**config.mk**
```make
export PLATFORM = ihp-sg13g2
export DESIGN_NAME = pipeline_hazard_ctrl_flat
export DESIGN_NICKNAME = d
export VERILOG_FILES = /design/src/rtl/pipeline_hazard_ctrl_if.sv /design/src/rtl/pipeline_hazard_ctrl.sv /design/src/flat_wrapper.sv
export SDC_FILE = /design/constraint.sdc
export NUM_CORES = 1
export LEC_CHECK = 0
export CORE_MARGIN = 20
export CORE_UTILIZATION = 35
export CTS_BUF_LIST = sg13g2_buf_4
export DETAILED_ROUTE_END_ITERATION = 10
export DONT_BUFFER_PORTS = 1
export PLACE_DENSITY = 0.6
export SETUP_SLACK_MARGIN = 0.05
export SYNTH_ARGS = -nofsm -noshare
export SYNTH_HDL_FRONTEND = slang
export SYNTH_SLANG_ARGS = --single-unit
```
**constraint.sdc**
```tcl
create_clock -name clk_i -period 1.7 [get_ports clk_i]
set_input_delay 0.17 -clock clk_i [delete_from_list [all_inputs] [get_ports clk_i]]
set_output_delay 0.17 -clock clk_i [all_outputs]
set_load 0.1 [all_outputs]
```
**src/rtl/pipeline_hazard_ctrl_if.sv**
```systemverilog
// pipeline_hazard_ctrl_if: hazard inputs and pipeline-control outputs exchanged between
// the pipeline datapath (master) and the hazard sequencer (slave).
interface pipeline_hazard_ctrl_if;
    logic       ex_memread_i;
    logic [4:0] ex_rt_i;
    logic [4:0] id_rs_i;
    logic [4:0] id_rt_i;
    logic       id_uses_rt_i;
    logic       branch_taken_i;
    logic       jump_i;
    logic       dmem_busy_i;
    logic       pc_write_o;
    logic       ifid_write_o;
    logic       ifid_flush_o;
    logic       idex_bubble_o;
    logic       idex_write_o;
    logic       exmem_write_o;

    modport master (
        output ex_memread_i, ex_rt_i, id_rs_i, id_rt_i, id_uses_rt_i,
               branch_taken_i, jump_i, dmem_busy_i,
        input  pc_write_o, ifid_write_o, ifid_flush_o, idex_bubble_o,
               idex_write_o, exmem_write_o
    );

    modport slave (
        input  ex_memread_i, ex_rt_i, id_rs_i, id_rt_i, id_uses_rt_i,
               branch_taken_i, jump_i, dmem_busy_i,
        output pc_write_o, ifid_write_o, ifid_flush_o, idex_bubble_o,
               idex_write_o, exmem_write_o
    );
endinterface

```
**src/rtl/pipeline_hazard_ctrl.sv**
```systemverilog
// pipeline_hazard_ctrl: stall/flush sequencer for the 5-stage MIPS pipeline.
// Stall/flush/cycle performance counters exist only when HAZ_PERF_CNT_EN is defined.
module pipeline_hazard_ctrl #(
    parameter int STALL_CYCLES = 1,
    parameter int CNT_W        = 32
) (
    input  logic                  clk_i,
    input  logic                  start_i,
    pipeline_hazard_ctrl_if.slave hz,
    output logic [CNT_W-1:0]      stall_cnt_o,
    output logic [CNT_W-1:0]      flush_cnt_o,
    output logic [CNT_W-1:0]      cycle_cnt_o
);
    typedef enum logic [1:0] {
        RUN      = 2'd0,
        LU_STALL = 2'd1,
        MEM_WAIT = 2'd2
    } state_t;

    state_t     state_r;
    state_t     next_state_s;
    state_t     resume_state_r;
    state_t     next_resume_state_s;
    state_t     eff_state_s;
    logic [1:0] cnt_r;
    logic [1:0] next_cnt_s;
    logic [1:0] resume_cnt_r;
    logic [1:0] next_resume_cnt_s;
    logic [1:0] eff_cnt_s;
    logic       lu_s;
    logic       pc_write_s;
    logic       ifid_write_s;
    logic       ifid_flush_s;
    logic       idex_bubble_s;
    logic       idex_write_s;
    logic       exmem_write_s;

    assign lu_s = hz.ex_memread_i & (hz.ex_rt_i != 5'd0) &
                  ((hz.ex_rt_i == hz.id_rs_i) |
                   (hz.id_uses_rt_i & (hz.ex_rt_i == hz.id_rt_i)));

    // Once memory stops being busy, the frozen state acts again in that same cycle.
    assign eff_state_s = (state_r == MEM_WAIT) ? resume_state_r : state_r;
    assign eff_cnt_s   = (state_r == MEM_WAIT) ? resume_cnt_r   : cnt_r;

    // Next-state and control outputs; freeze beats load-use, load-use beats flush.
    always_comb begin
        pc_write_s          = 1'b1;
        ifid_write_s        = 1'b1;
        ifid_flush_s        = 1'b0;
        idex_bubble_s       = 1'b0;
        idex_write_s        = 1'b1;
        exmem_write_s       = 1'b1;
        next_state_s        = eff_state_s;
        next_cnt_s          = eff_cnt_s;
        next_resume_state_s = resume_state_r;
        next_resume_cnt_s   = resume_cnt_r;
        if (!start_i) begin
            next_state_s = RUN;
            next_cnt_s   = 2'd0;
        end else if (hz.dmem_busy_i) begin
            pc_write_s          = 1'b0;
            ifid_write_s        = 1'b0;
            idex_write_s        = 1'b0;
            exmem_write_s       = 1'b0;
            next_state_s        = MEM_WAIT;
            next_cnt_s          = cnt_r;
            next_resume_state_s = eff_state_s;
            next_resume_cnt_s   = eff_cnt_s;
        end else begin
            case (eff_state_s)
                RUN: begin
                    if (lu_s) begin
                        pc_write_s    = 1'b0;
                        ifid_write_s  = 1'b0;
                        idex_bubble_s = 1'b1;
                        if (STALL_CYCLES > 1) begin
                            next_state_s = LU_STALL;
                            next_cnt_s   = 2'(STALL_CYCLES - 1);
                        end else begin
                            next_state_s = RUN;
                            next_cnt_s   = 2'd0;
                        end
                    end else if (hz.branch_taken_i | hz.jump_i) begin
                        ifid_flush_s = 1'b1;
                    end else begin
                        ifid_flush_s = 1'b0;
                    end
                end
                LU_STALL: begin
                    pc_write_s    = 1'b0;
                    ifid_write_s  = 1'b0;
                    idex_bubble_s = 1'b1;
                    if (eff_cnt_s <= 2'd1) begin
                        next_state_s = RUN;
                        next_cnt_s   = 2'd0;
                    end else begin
                        next_cnt_s = eff_cnt_s - 2'd1;
                    end
                end
                default: begin
                    next_state_s = RUN;
                    next_cnt_s   = 2'd0;
                end
            endcase
        end
    end

    // Sequencer state, bubble count and the context saved across a memory freeze.
    always_ff @(posedge clk_i or negedge start_i) begin
        if (!start_i) begin
            state_r        <= RUN;
            cnt_r          <= 2'd0;
            resume_state_r <= RUN;
            resume_cnt_r   <= 2'd0;
        end else begin
            state_r        <= next_state_s;
            cnt_r          <= next_cnt_s;
            resume_state_r <= next_resume_state_s;
            resume_cnt_r   <= next_resume_cnt_s;
        end
    end

    assign hz.pc_write_o    = pc_write_s;
    assign hz.ifid_write_o  = ifid_write_s;
    assign hz.ifid_flush_o  = ifid_flush_s;
    assign hz.idex_bubble_o = idex_bubble_s;
    assign hz.idex_write_o  = idex_write_s;
    assign hz.exmem_write_o = exmem_write_s;

`ifdef HAZ_PERF_CNT_EN
    logic [CNT_W-1:0] stall_cnt_r;
    logic [CNT_W-1:0] flush_cnt_r;
    logic [CNT_W-1:0] cycle_cnt_r;

    function automatic logic [CNT_W-1:0] sat_inc(input logic [CNT_W-1:0] v);
        if (&v) begin
            sat_inc = v;
        end else begin
            sat_inc = v + {{(CNT_W-1){1'b0}}, 1'b1};
        end
    endfunction

    // Saturating performance counters sampled from the current-cycle controls.
    always_ff @(posedge clk_i or negedge start_i) begin
        if (!start_i) begin
            stall_cnt_r <= {CNT_W{1'b0}};
            flush_cnt_r <= {CNT_W{1'b0}};
            cycle_cnt_r <= {CNT_W{1'b0}};
        end else begin
            cycle_cnt_r <= sat_inc(cycle_cnt_r);
            if (idex_bubble_s) begin
                stall_cnt_r <= sat_inc(stall_cnt_r);
            end else begin
                stall_cnt_r <= stall_cnt_r;
            end
            if (ifid_flush_s) begin
                flush_cnt_r <= sat_inc(flush_cnt_r);
            end else begin
                flush_cnt_r <= flush_cnt_r;
            end
        end
    end

    assign stall_cnt_o = stall_cnt_r;
    assign flush_cnt_o = flush_cnt_r;
    assign cycle_cnt_o = cycle_cnt_r;
`else
    assign stall_cnt_o = {CNT_W{1'b0}};
    assign flush_cnt_o = {CNT_W{1'b0}};
    assign cycle_cnt_o = {CNT_W{1'b0}};
`endif
endmodule

```
**src/flat_wrapper.sv**
```systemverilog
// flat-port wrapper written by rule: the top's interface ports become plain ports
module pipeline_hazard_ctrl_flat 
#(
    parameter int STALL_CYCLES = 1,
    parameter int CNT_W        = 32
)
  (clk_i, start_i, stall_cnt_o, flush_cnt_o, cycle_cnt_o, hz_ex_memread_i, hz_ex_rt_i, hz_id_rs_i, hz_id_rt_i, hz_id_uses_rt_i, hz_branch_taken_i, hz_jump_i, hz_dmem_busy_i, hz_pc_write_o, hz_ifid_write_o, hz_ifid_flush_o, hz_idex_bubble_o, hz_idex_write_o, hz_exmem_write_o);
  pipeline_hazard_ctrl_if hz_i ();
  input  logic clk_i;
  input  logic start_i;
  output logic [CNT_W-1:0] stall_cnt_o;
  output logic [CNT_W-1:0] flush_cnt_o;
  output logic [CNT_W-1:0] cycle_cnt_o;
  input wire logic [$bits(hz_i.ex_memread_i)-1:0] hz_ex_memread_i;
  input wire logic [$bits(hz_i.ex_rt_i)-1:0] hz_ex_rt_i;
  input wire logic [$bits(hz_i.id_rs_i)-1:0] hz_id_rs_i;
  input wire logic [$bits(hz_i.id_rt_i)-1:0] hz_id_rt_i;
  input wire logic [$bits(hz_i.id_uses_rt_i)-1:0] hz_id_uses_rt_i;
  input wire logic [$bits(hz_i.branch_taken_i)-1:0] hz_branch_taken_i;
  input wire logic [$bits(hz_i.jump_i)-1:0] hz_jump_i;
  input wire logic [$bits(hz_i.dmem_busy_i)-1:0] hz_dmem_busy_i;
  output wire logic [$bits(hz_i.pc_write_o)-1:0] hz_pc_write_o;
  output wire logic [$bits(hz_i.ifid_write_o)-1:0] hz_ifid_write_o;
  output wire logic [$bits(hz_i.ifid_flush_o)-1:0] hz_ifid_flush_o;
  output wire logic [$bits(hz_i.idex_bubble_o)-1:0] hz_idex_bubble_o;
  output wire logic [$bits(hz_i.idex_write_o)-1:0] hz_idex_write_o;
  output wire logic [$bits(hz_i.exmem_write_o)-1:0] hz_exmem_write_o;
  assign hz_i.ex_memread_i = hz_ex_memread_i;
  assign hz_i.ex_rt_i = hz_ex_rt_i;
  assign hz_i.id_rs_i = hz_id_rs_i;
  assign hz_i.id_rt_i = hz_id_rt_i;
  assign hz_i.id_uses_rt_i = hz_id_uses_rt_i;
  assign hz_i.branch_taken_i = hz_branch_taken_i;
  assign hz_i.jump_i = hz_jump_i;
  assign hz_i.dmem_busy_i = hz_dmem_busy_i;
  assign hz_pc_write_o = hz_i.pc_write_o;
  assign hz_ifid_write_o = hz_i.ifid_write_o;
  assign hz_ifid_flush_o = hz_i.ifid_flush_o;
  assign hz_idex_bubble_o = hz_i.idex_bubble_o;
  assign hz_idex_write_o = hz_i.idex_write_o;
  assign hz_exmem_write_o = hz_i.exmem_write_o;
  pipeline_hazard_ctrl #(.STALL_CYCLES(STALL_CYCLES), .CNT_W(CNT_W)) u_core (.clk_i(clk_i), .start_i(start_i), .hz(hz_i), .stall_cnt_o(stall_cnt_o), .flush_cnt_o(flush_cnt_o), .cycle_cnt_o(cycle_cnt_o));
endmodule
```
==> flow_summary.yaml, run 1 <==
run_status:
  status: "completed"
synth:
  synth_area_leader_cell: "buf_1"
  yosys_register_bits: 8
  yosys.cell_count.top_type: "buf_1"
  synthDistinctLibCells: 20
  ys_seq_area_share_pct: 22.9
  synth_common_cells: "buf_1 (98), o21ai_1 (11), xor2_1 (9), dfrbpq_1 (8), nand2_1 (7)"
  synth_top_flop_cell: "dfrbpq_1"
  synthCells: 163
  synth_area_um2: 1710
  syn_area_per_cell_um2: 10.5
  ys_top_cells_by_area: "buf_1 (42%), dfrbpq_1 (23%), xor2_1 (7.6%)"
  yosys_warnings: 1
  synth.top_cell.area_share_pct: 41.6
setup_path:
  cpMaxStageDelayCell: "buf_2"
  r2r_cells: 5
  path_depth: 6
  critPathMaxStageDelay_ps: 210
  critical_path.top_delay_family: "simple AND/OR/NAND/NOR gates"
  arrival_ps: 1060
  required_ps: 1530
  path_class: "primary input to output pin"
  cp-start-kind: "primary input"
  cp_cell_sequence: "xor2_1 -> nor4_2 -> a22oi_1 -> o21ai_1 -> and3_1 -> buf_2"
  cp_max_fo: 3
  cp-end-kind: "output pin"
  critical_path.n_buffers_inverters: 1
clocking:
  clk_pin_slew_worst_paths_ps: 30
  cts_sinks: 8
  cts_tree: "done"
  hold_buffers: 0
  cts_buffers: 3
  cts_resized: 0
  htreeDepth: 1
  cts.path.max_buffers: 2
  clockRootBuffer: "buf_4"
  postCtsSetupBuffers: 0
  clk_latency_ps: 160
sta:
  slew_viol_final: 0
  slew_headroom_pct: 90.8
  rsz0062_at_grt: "false"
  fanout_violations: 0
  timing.fmax_ghz: 0.810
  whs_ps: 105
  setup_violations: 0
  fin_tns_setup_ps: 0
  tightest_slew_ps: 231
  fin_crit_ps: 1230
  hold_violations: 0
  fin_skew_ps: 0.872
  fin_crit_sh_pct: 72.6
pwr:
  power_density_nw_per_um2: 463
  p_leak_nw: 168
  vdd_drop_max_mv: 2.72
global_route:
  grt_max_degree: 12
  overflow: 0
  grt_util_all_layers_pct: 5.16
  grt_pass1_wl_um: 6320
  antenna_found_initial: 0
  grt_pass1_vias: 705
finish:
  finalNetCount: 191
  num_antenna_cells: 0
  utilization_pct: 40.6
  fin_area_um2: 1810
  multi_input_area_um2: 577
  drive_gt1_share_pct: 5.99
  area_growth_pct: 6.16
  fillers: 287
  register_area_um2: 392
detailed_routing:
  first_pass_iters: 3
  ant_nets: 0
  via_per_inst: 3.64
  drc: 0
  wirelength_um: 4610
  drtIter0Drc: 34
  wl_per_cell_um: 27.6
  dr_total_vias: 608
place:
  dp_hpwl_um: 4290
  dpl_cell_area_um2: 1770
  gp_congestion: 0.601
  io_buffers: 0
floorplan:
  core-area_um2: 4470
  dieWidth_um: 110
  dieArea_um2: 12100
  num_rows: 17
  well_tap_count: 0
  dieHeight_um: 110
  start_util_pct: 38.2
  io_pins: 124
worst_hold_path:
  hold_path_class: "primary input to asynchronous set/reset pin"
flow_run:
  drv_cap: 0
==> kinds of logic (layout without fill, tap and decap cells) <==
family | after synthesis | in the layout | synth area share (%)
AO/OA/AOI/OAI | 17 | 17 | 9.44
XOR/XNOR | 10 | 10 | 8.49
buffers and inverters | 103 | 12 | 43.2
flip-flops | 8 | 8 | 22.9
multiplexers | 3 | 3 | 3.18
other | 1 | 96 | 0.425
AND/OR/NAND/NOR | 21 | 21 | 12.3
==> per-layer routing <==
metal   global-route usage (%)  vias up  wire (µm)
Metal5                       0        -          0
Metal4                       0        0          7
Metal3                    7.77        6       1890
Metal2                    13.6      265       2710
Metal1                       -      337          -
==> flip-flops by register name, summed over array words and instances, names as in the netlist <==
signal                 count
u_core.state_r             2
u_core.resume_state_r      2
u_core.cnt_r               2
u_core.resume_cnt_r        2
==> worst paths after layout <==
| path | startpoint | to | slack (ps) |
|---|---|---|---|
| worst max-delay path | hz_ex_rt_i[0] | hz_idex_bubble_o | 470 |
| worst min-delay path | start_i | u_core.resume_cnt_r[0] | 110 |
| worst max register to register | u_core.state_r[1] | u_core.cnt_r[0] | 710 |
| worst min register to register | u_core.resume_cnt_r[0] | u_core.resume_cnt_r[0] | 290 |
| max in group asynchronous | start_i | u_core.cnt_r[1] | 1570 |
| min in group clk_i | hz_dmem_busy_i | u_core.cnt_r[0] | 190 |
==> stage by stage <==
step | instances | setup WS [ps] | power, W
after global routing | 167 | 394 | 0.000863
after global placement | 164 | 506 | 0.000727
final | 167 | 466 | 0.000840
after floorplan | 258 | 55.3 | 0.000759
after CTS | 167 | 461 | 0.000831
after detailed placement | 164 | 460 | 0.000727
==> placed cells by master, fill, tap and decap left out <==
master | synthesis | routed
and3_1 | 2 | 2
buf_2 | 0 | 2
nor4_2 | 1 | 1
nor2_1 | 2 | 2
nand2_1 | 7 | 7
o21ai_1 | 11 | 11
mux2_1 | 3 | 3
a21oi_2 | 0 | 1
buf_16 | 0 | 1
inv_1 | 5 | 5
nor3_2 | 1 | 1
a21oi_1 | 2 | 1
xor2_1 | 9 | 9
a22oi_1 | 4 | 4
nand2b_1 | 2 | 2
dfrbpq_1 | 8 | 8
nor2b_1 | 2 | 2
buf_4 | 0 | 4
tielo | 1 | 96
and2_1 | 2 | 2
nand3b_1 | 1 | 1
xnor2_1 | 1 | 1
or4_1 | 1 | 1
==> power by group <==
group          internal, W  switching (W)
clock network    0.0000643      0.0000378
registers         0.000256     0.00000138
logic            0.0000220       0.000459
total             0.000342       0.000498
==> worst register-to-register path, stage by stage, from the launching register on <==
cell and delay (ps):
dfrbpq_1 250, nand2b_1 150, mux2_1 180, and3_1 160
a22oi_1 70, o21ai_1 50
==> final cells by class <==
cell class	instances	area share, %
Timing Repair Buffer	4	4.30
Sequential cell	8	21.6
Clock buffer	3	2.40
Tie cell	96	38.4
Inverter	5	1.50
Multi-Input combinational cell	51	31.8
(Power assumes the default switching activity.)
==> run 2: changes to the inputs <==
- PLACE_DENSITY: 0.6 -> 0.62
- clock period: 1.7 -> 1.1 ns (I/O delays scaled with it)
==> flow_summary.yaml, run 2 (synthesis gave the netlist of run 1 again) <==
worst_hold_path:
  hold_path_class: "primary input to asynchronous set/reset pin"
global_route:
  grt_pass1_vias: 694
  grt_pass1_wl_um: 6260
  overflow: 0
  grt_util_all_layers_pct: 5.06
  antenna_found_initial: 0
  grt_max_degree: 12
setup_path:
  critPathMaxStageDelay_ps: 230
  cp-end-kind: "output pin"
  cp_max_fo: 7
  cp_cell_sequence: "o21ai_1 -> and2_1 -> and3_1 -> buf_8"
  critical_path.top_delay_family: "simple AND/OR/NAND/NOR gates"
  path_class: "flip-flop to output pin"
  cpMaxStageDelayCell: "dfrbpq_1"
  arrival_ps: 900
  reg2reg_slack_ps: 130
  required_ps: 990
  cp-start-kind: "flip-flop"
  critical_path.n_buffers_inverters: 1
place:
  dp_hpwl_um: 4290
  io_buffers: 0
  gp_congestion: 0.603
floorplan:
  dieWidth_um: 110
  dieHeight_um: 110
  dieArea_um2: 12100
  well_tap_count: 0
  core-area_um2: 4470
  num_rows: 17
  start_util_pct: 38.2
  io_pins: 124
sta:
  slew_viol_final: 0
  rsz0062_at_grt: "true"
  fin_crit_sh_pct: 91.4
  fanout_violations: 0
  whs_ps: 44.2
  hold_violations: 0
  timing.fmax_ghz: 0.994
  setup_violations: 0
  fin_crit_ps: 1010
  fin_tns_setup_ps: 0
  slew_headroom_pct: 83.4
  fin_skew_ps: 1.14
  tightest_slew_ps: 417
detailed_routing:
  ant_nets: 0
  wirelength_um: 4650
  first_pass_iters: 4
  dr_total_vias: 621
  via_per_inst: 3.67
  wl_per_cell_um: 27.5
  drc: 0
  drtIter0Drc: 40
finish:
  fillers: 280
  area_growth_pct: 8.81
  register_area_um2: 392
  finalNetCount: 193
  num_antenna_cells: 0
  mostFrequentLayoutCells: "tielo (96), o21ai_1 (11), xor2_1 (9), dfrbpq_1 (8), nand2_1 (6)"
  multi_input_area_um2: 584
  drive_gt1_share_pct: 7.10
  layout.cells.most_common: "tielo"
clocking:
  hold_buffers: 0
  cts.path.max_buffers: 2
  clockRootBuffer: "buf_4"
  clk_latency_ps: 160
  cts_buffers: 3
  cts_sinks: 8
  clk_pin_slew_worst_paths_ps: 30
  cts_tree: "done"
  htreeDepth: 1
run_status:
  status: "completed"
pwr:
  vdd_drop_max_mv: 2.92
  p_leak_nw: 168
  power_density_nw_per_um2: 701
flow_run:
  drv_cap: 0
run 2: cell types whose count changed in the layout (fill, tap and decap cells not counted), sizes merged:
| cell | change |
|---|---|
| buf | +2 |
run 2: final timing paths:
path	from	to	cells past startpoint
setup / recovery	u_core.state_r[0]	hz_idex_bubble_o	4
hold / removal	start_i	u_core.cnt_r[1]	0
setup reg to reg	u_core.state_r[1]	u_core.cnt_r[0]	5
hold reg to reg	u_core.resume_cnt_r[0]	u_core.resume_cnt_r[0]	2
max in group asynchronous	start_i	u_core.state_r[1]	0
min in group clk_i	start_i	u_core.resume_cnt_r[0]	2
run 2: layout make-up:
cell class / count / share of cell area (%)
Clock buffer: 3 / 2.34
Inverter: 5 / 1.46
Timing Repair Buffer: 6 / 6.24
Sequential cell: 8 / 21.1
Multi-Input combinational cell: 51 / 31.4
Tie cell: 96 / 37.5
run 2: per-layer routing:
layer / up-vias / share of wire, % / GRT usage [%] / wire (µm)
Metal1: 343 / - / - / -
Metal2: 272 / 57 / 13.4 / 2660
Metal3: 6 / 42 / 7.59 / 1960
Metal4: 0 / 0.49 / 0.0395 / 23
Metal5: - / 0 / 0 / 0
run 2: where the power goes:
| group | total, W | internal [W] | switching (W) |
|---|---|---|---|
| logic | 0.000748 | 0.0000374 | 0.000711 |
| clock network | 0.000159 | 0.0000995 | 0.0000594 |
| registers | 0.000397 | 0.000395 | 0.00000213 |
| total | 0.00130 | 0.000532 | 0.000772 |
run 2: worst reg2reg max path, stage by stage (launching register included):
cell	delay (ps)
dfrbpq_1	250
nand2b_1	150
mux2_1	180
and3_1	150
a22oi_1	70
o21ai_1	50
run 2: stage by stage:
stage          setup WS (ps)  utilization, %  total power, W  cell area [µm²]  std cells
3_3_place_gp             111            40.2         0.00112             1800        165
5_1_grt                 17.5            41.6         0.00134             1860        169
3_5_place_dp            86.4            40.2         0.00112             1800        165
2_1_floorplan           -122               -         0.00118             2430        258
6_report                94.4            41.6         0.00130             1860        169
4_1_cts                 67.0            41.2         0.00129             1840        168
run 2: what timing repair did:
item / 4_1_cts / 5_1_grt
gates resized for setup: 0 / 1
setup endpoints to repair: 0 / 4
setup buffers: 0 / 1
==> run 3: changes to the inputs <==
- PLACE_DENSITY: 0.62 -> not set
- PLACE_DENSITY_LB_ADDON: not set -> 0.08
- SLEW_MARGIN: not set -> 20
==> flow_summary.yaml, run 3 (synthesis gave the netlist of run 1 again) <==
global_route:
  overflow: 0
  grt_max_degree: 12
  grt_pass1_vias: 697
  grt_util_all_layers_pct: 4.99
  grt_pass1_wl_um: 6070
  antenna_found_initial: 0
sta:
  fin_skew_ps: 1.35
  tightest_slew_ps: 454
  setup_violations: 0
  fin_crit_sh_pct: 91.1
  slew_viol_final: 0
  fin_tns_setup_ps: 0
  fin_crit_ps: 1000
  fanout_violations: 0
  rsz0062_at_grt: "true"
  fin_ws_ps: 98.3
  timing.fmax_ghz: 0.998
  slew_headroom_pct: 81.9
  hold_violations: 0
setup_path:
  cp_cell_sequence: "buf_8 -> o21ai_1 -> nor2b_1 -> o21ai_1 -> nor2_2 -> buf_8"
  required_ps: 990
  critPathMaxStageDelay_ps: 210
  arrival_ps: 890
  cp-end-kind: "output pin"
  cp-start-kind: "flip-flop"
  cp_max_fo: 6
  cpMaxStageDelayCell: "dfrbpq_2"
  cp-startpoint: "u_core.state_r[1]"
  path_class: "flip-flop to output pin"
  crit-reg2reg-launch: "u_core.state_r[1]"
pwr:
  power_density_nw_per_um2: 681
  p_sw_w: 0.000772
  p_clk_share_pct: 12.0
  pwr-share-comb_pct: 57.7
  seqPwrFrac_pct: 30.3
  p_int_w: 0.000540
  vdd_drop_max_mv: 3.73
  p_sw_share_pct: 58.8
  p_leak_nw: 166
detailed_routing:
  dr_total_vias: 638
  wl_per_cell_um: 26.5
  first_pass_iters: 4
  wl_metal2_um: 2480
  via_per_inst: 3.67
  ant_nets: 0
  drtIter0Drc: 14
  wirelength_um: 4600
  wl_metal3_um: 2110
  route.metal4.wl_um: 23
  drc: 0
floorplan:
  dieHeight_um: 110
  num_rows: 17
  io_pins: 124
  core-area_um2: 4470
  dieWidth_um: 110
  dieArea_um2: 12100
  start_util_pct: 38.2
  well_tap_count: 0
clocking:
  cts_sinks: 8
  cts_tree: "done"
  hold_buffers: 0
  clockRootBuffer: "buf_4"
  htreeDepth: 1
  cts_buffers: 3
  clk_latency_ps: 160
  cts.path.max_buffers: 2
  clk_pin_slew_worst_paths_ps: 30
place:
  dpl_cell_area_um2: 1830
  place_ws_ps: 90.3
  gp_congestion: 0.612
  io_buffers: 0
  dp_hpwl_um: 4280
worst_hold_path:
  hold_path_class: "primary input to asynchronous set/reset pin"
finish:
  mostFrequentLayoutCells: "tielo (96), o21ai_1 (11), xor2_1 (9), dfrbpq_1 (7)"
  area_growth_pct: 12.8
  fin_area_um2: 1930
  num_antenna_cells: 0
  drive_gt1_share_pct: 8.05
  layout.cells.most_common: "tielo"
  finalNetCount: 198
flow_run:
  drv_cap: 0
run_status:
  status: "completed"
run 3: changes by cell type in the layout (fill, tap and decap cells not counted):
cell / before / now
buf_1: 2 / 6
buf_2: 1 / 0
buf_8: 2 / 4
dfrbpq_1: 8 / 7
dfrbpq_2: 0 / 1
run 3: worst paths after layout:
check,endpoint,slack (ps),cells past startpoint
worst min register to register,u_core.resume_cnt_r[0],290,2
min in group clk_i,u_core.cnt_r[0],130,3
worst min-delay path,u_core.state_r[0],40,0
worst max-delay path,hz_ifid_flush_o,100,6
max in group asynchronous,u_core.resume_cnt_r[0],1030,0
worst max register to register,u_core.cnt_r[0],130,6
run 3: cell type report:
cell class / count / area [µm²]
Fill cell: 276 / 2540
Multi-Input combinational cell: 51 / 584
Sequential cell: 8 / 394
Clock buffer: 3 / 43.5
Inverter: 5 / 27.2
Tie cell: 96 / 697
Timing Repair Buffer: 11 / 183
run 3: worst max-delay path, delay by kind of cell (launching register included):
kind,cells,cell delay [ps]
buffers and inverters,2,200
AOI/OAI and AO/OA,2,120
and+or+nand+nor,2,200
DFF,1,210
run 3: what timing repair did:
action | in CTS | in global routing
pin swaps | 0 | 5
endpoints found under the setup margin | 4 | 4
endpoints found under the hold margin | 0 | 0
resized for setup | 2 | 2
setup buffers | 0 | 4
run 3: through the flow:
stage               instances  util (%)  total power (W)  hold slack (ps)
global route              174      43.1          0.00135             43.5
CTS                       170      42.1          0.00129             45.8
global placement          167      40.9          0.00113              214
floorplan                 258         -          0.00118              207
detailed placement        167      40.9          0.00113              216
finish                    174      43.1          0.00131             44.8
run 3: per-layer routing:
metal   GRT usage, %  share of wire [%]  vias to the layer above
Metal5             0                  0                        -
Metal4             0               0.50                        0
Metal3          8.39                 46                        2
Metal2          12.0                 54                      282
Metal1             -                  -                      354
run 3: power by group through the flow:
| stage | combinational, W | sequential (W) | clock [W] |
|---|---|---|---|
| global route | 0.000777 | 0.000398 | 0.000171 |
| floorplan | 0.000776 | 0.000401 | 0 |
| finish | 0.000758 | 0.000398 | 0.000157 |
| global placement | 0.000729 | 0.000401 | 0 |
| CTS | 0.000732 | 0.000397 | 0.000164 |
| detailed placement | 0.000730 | 0.000401 | 0 |
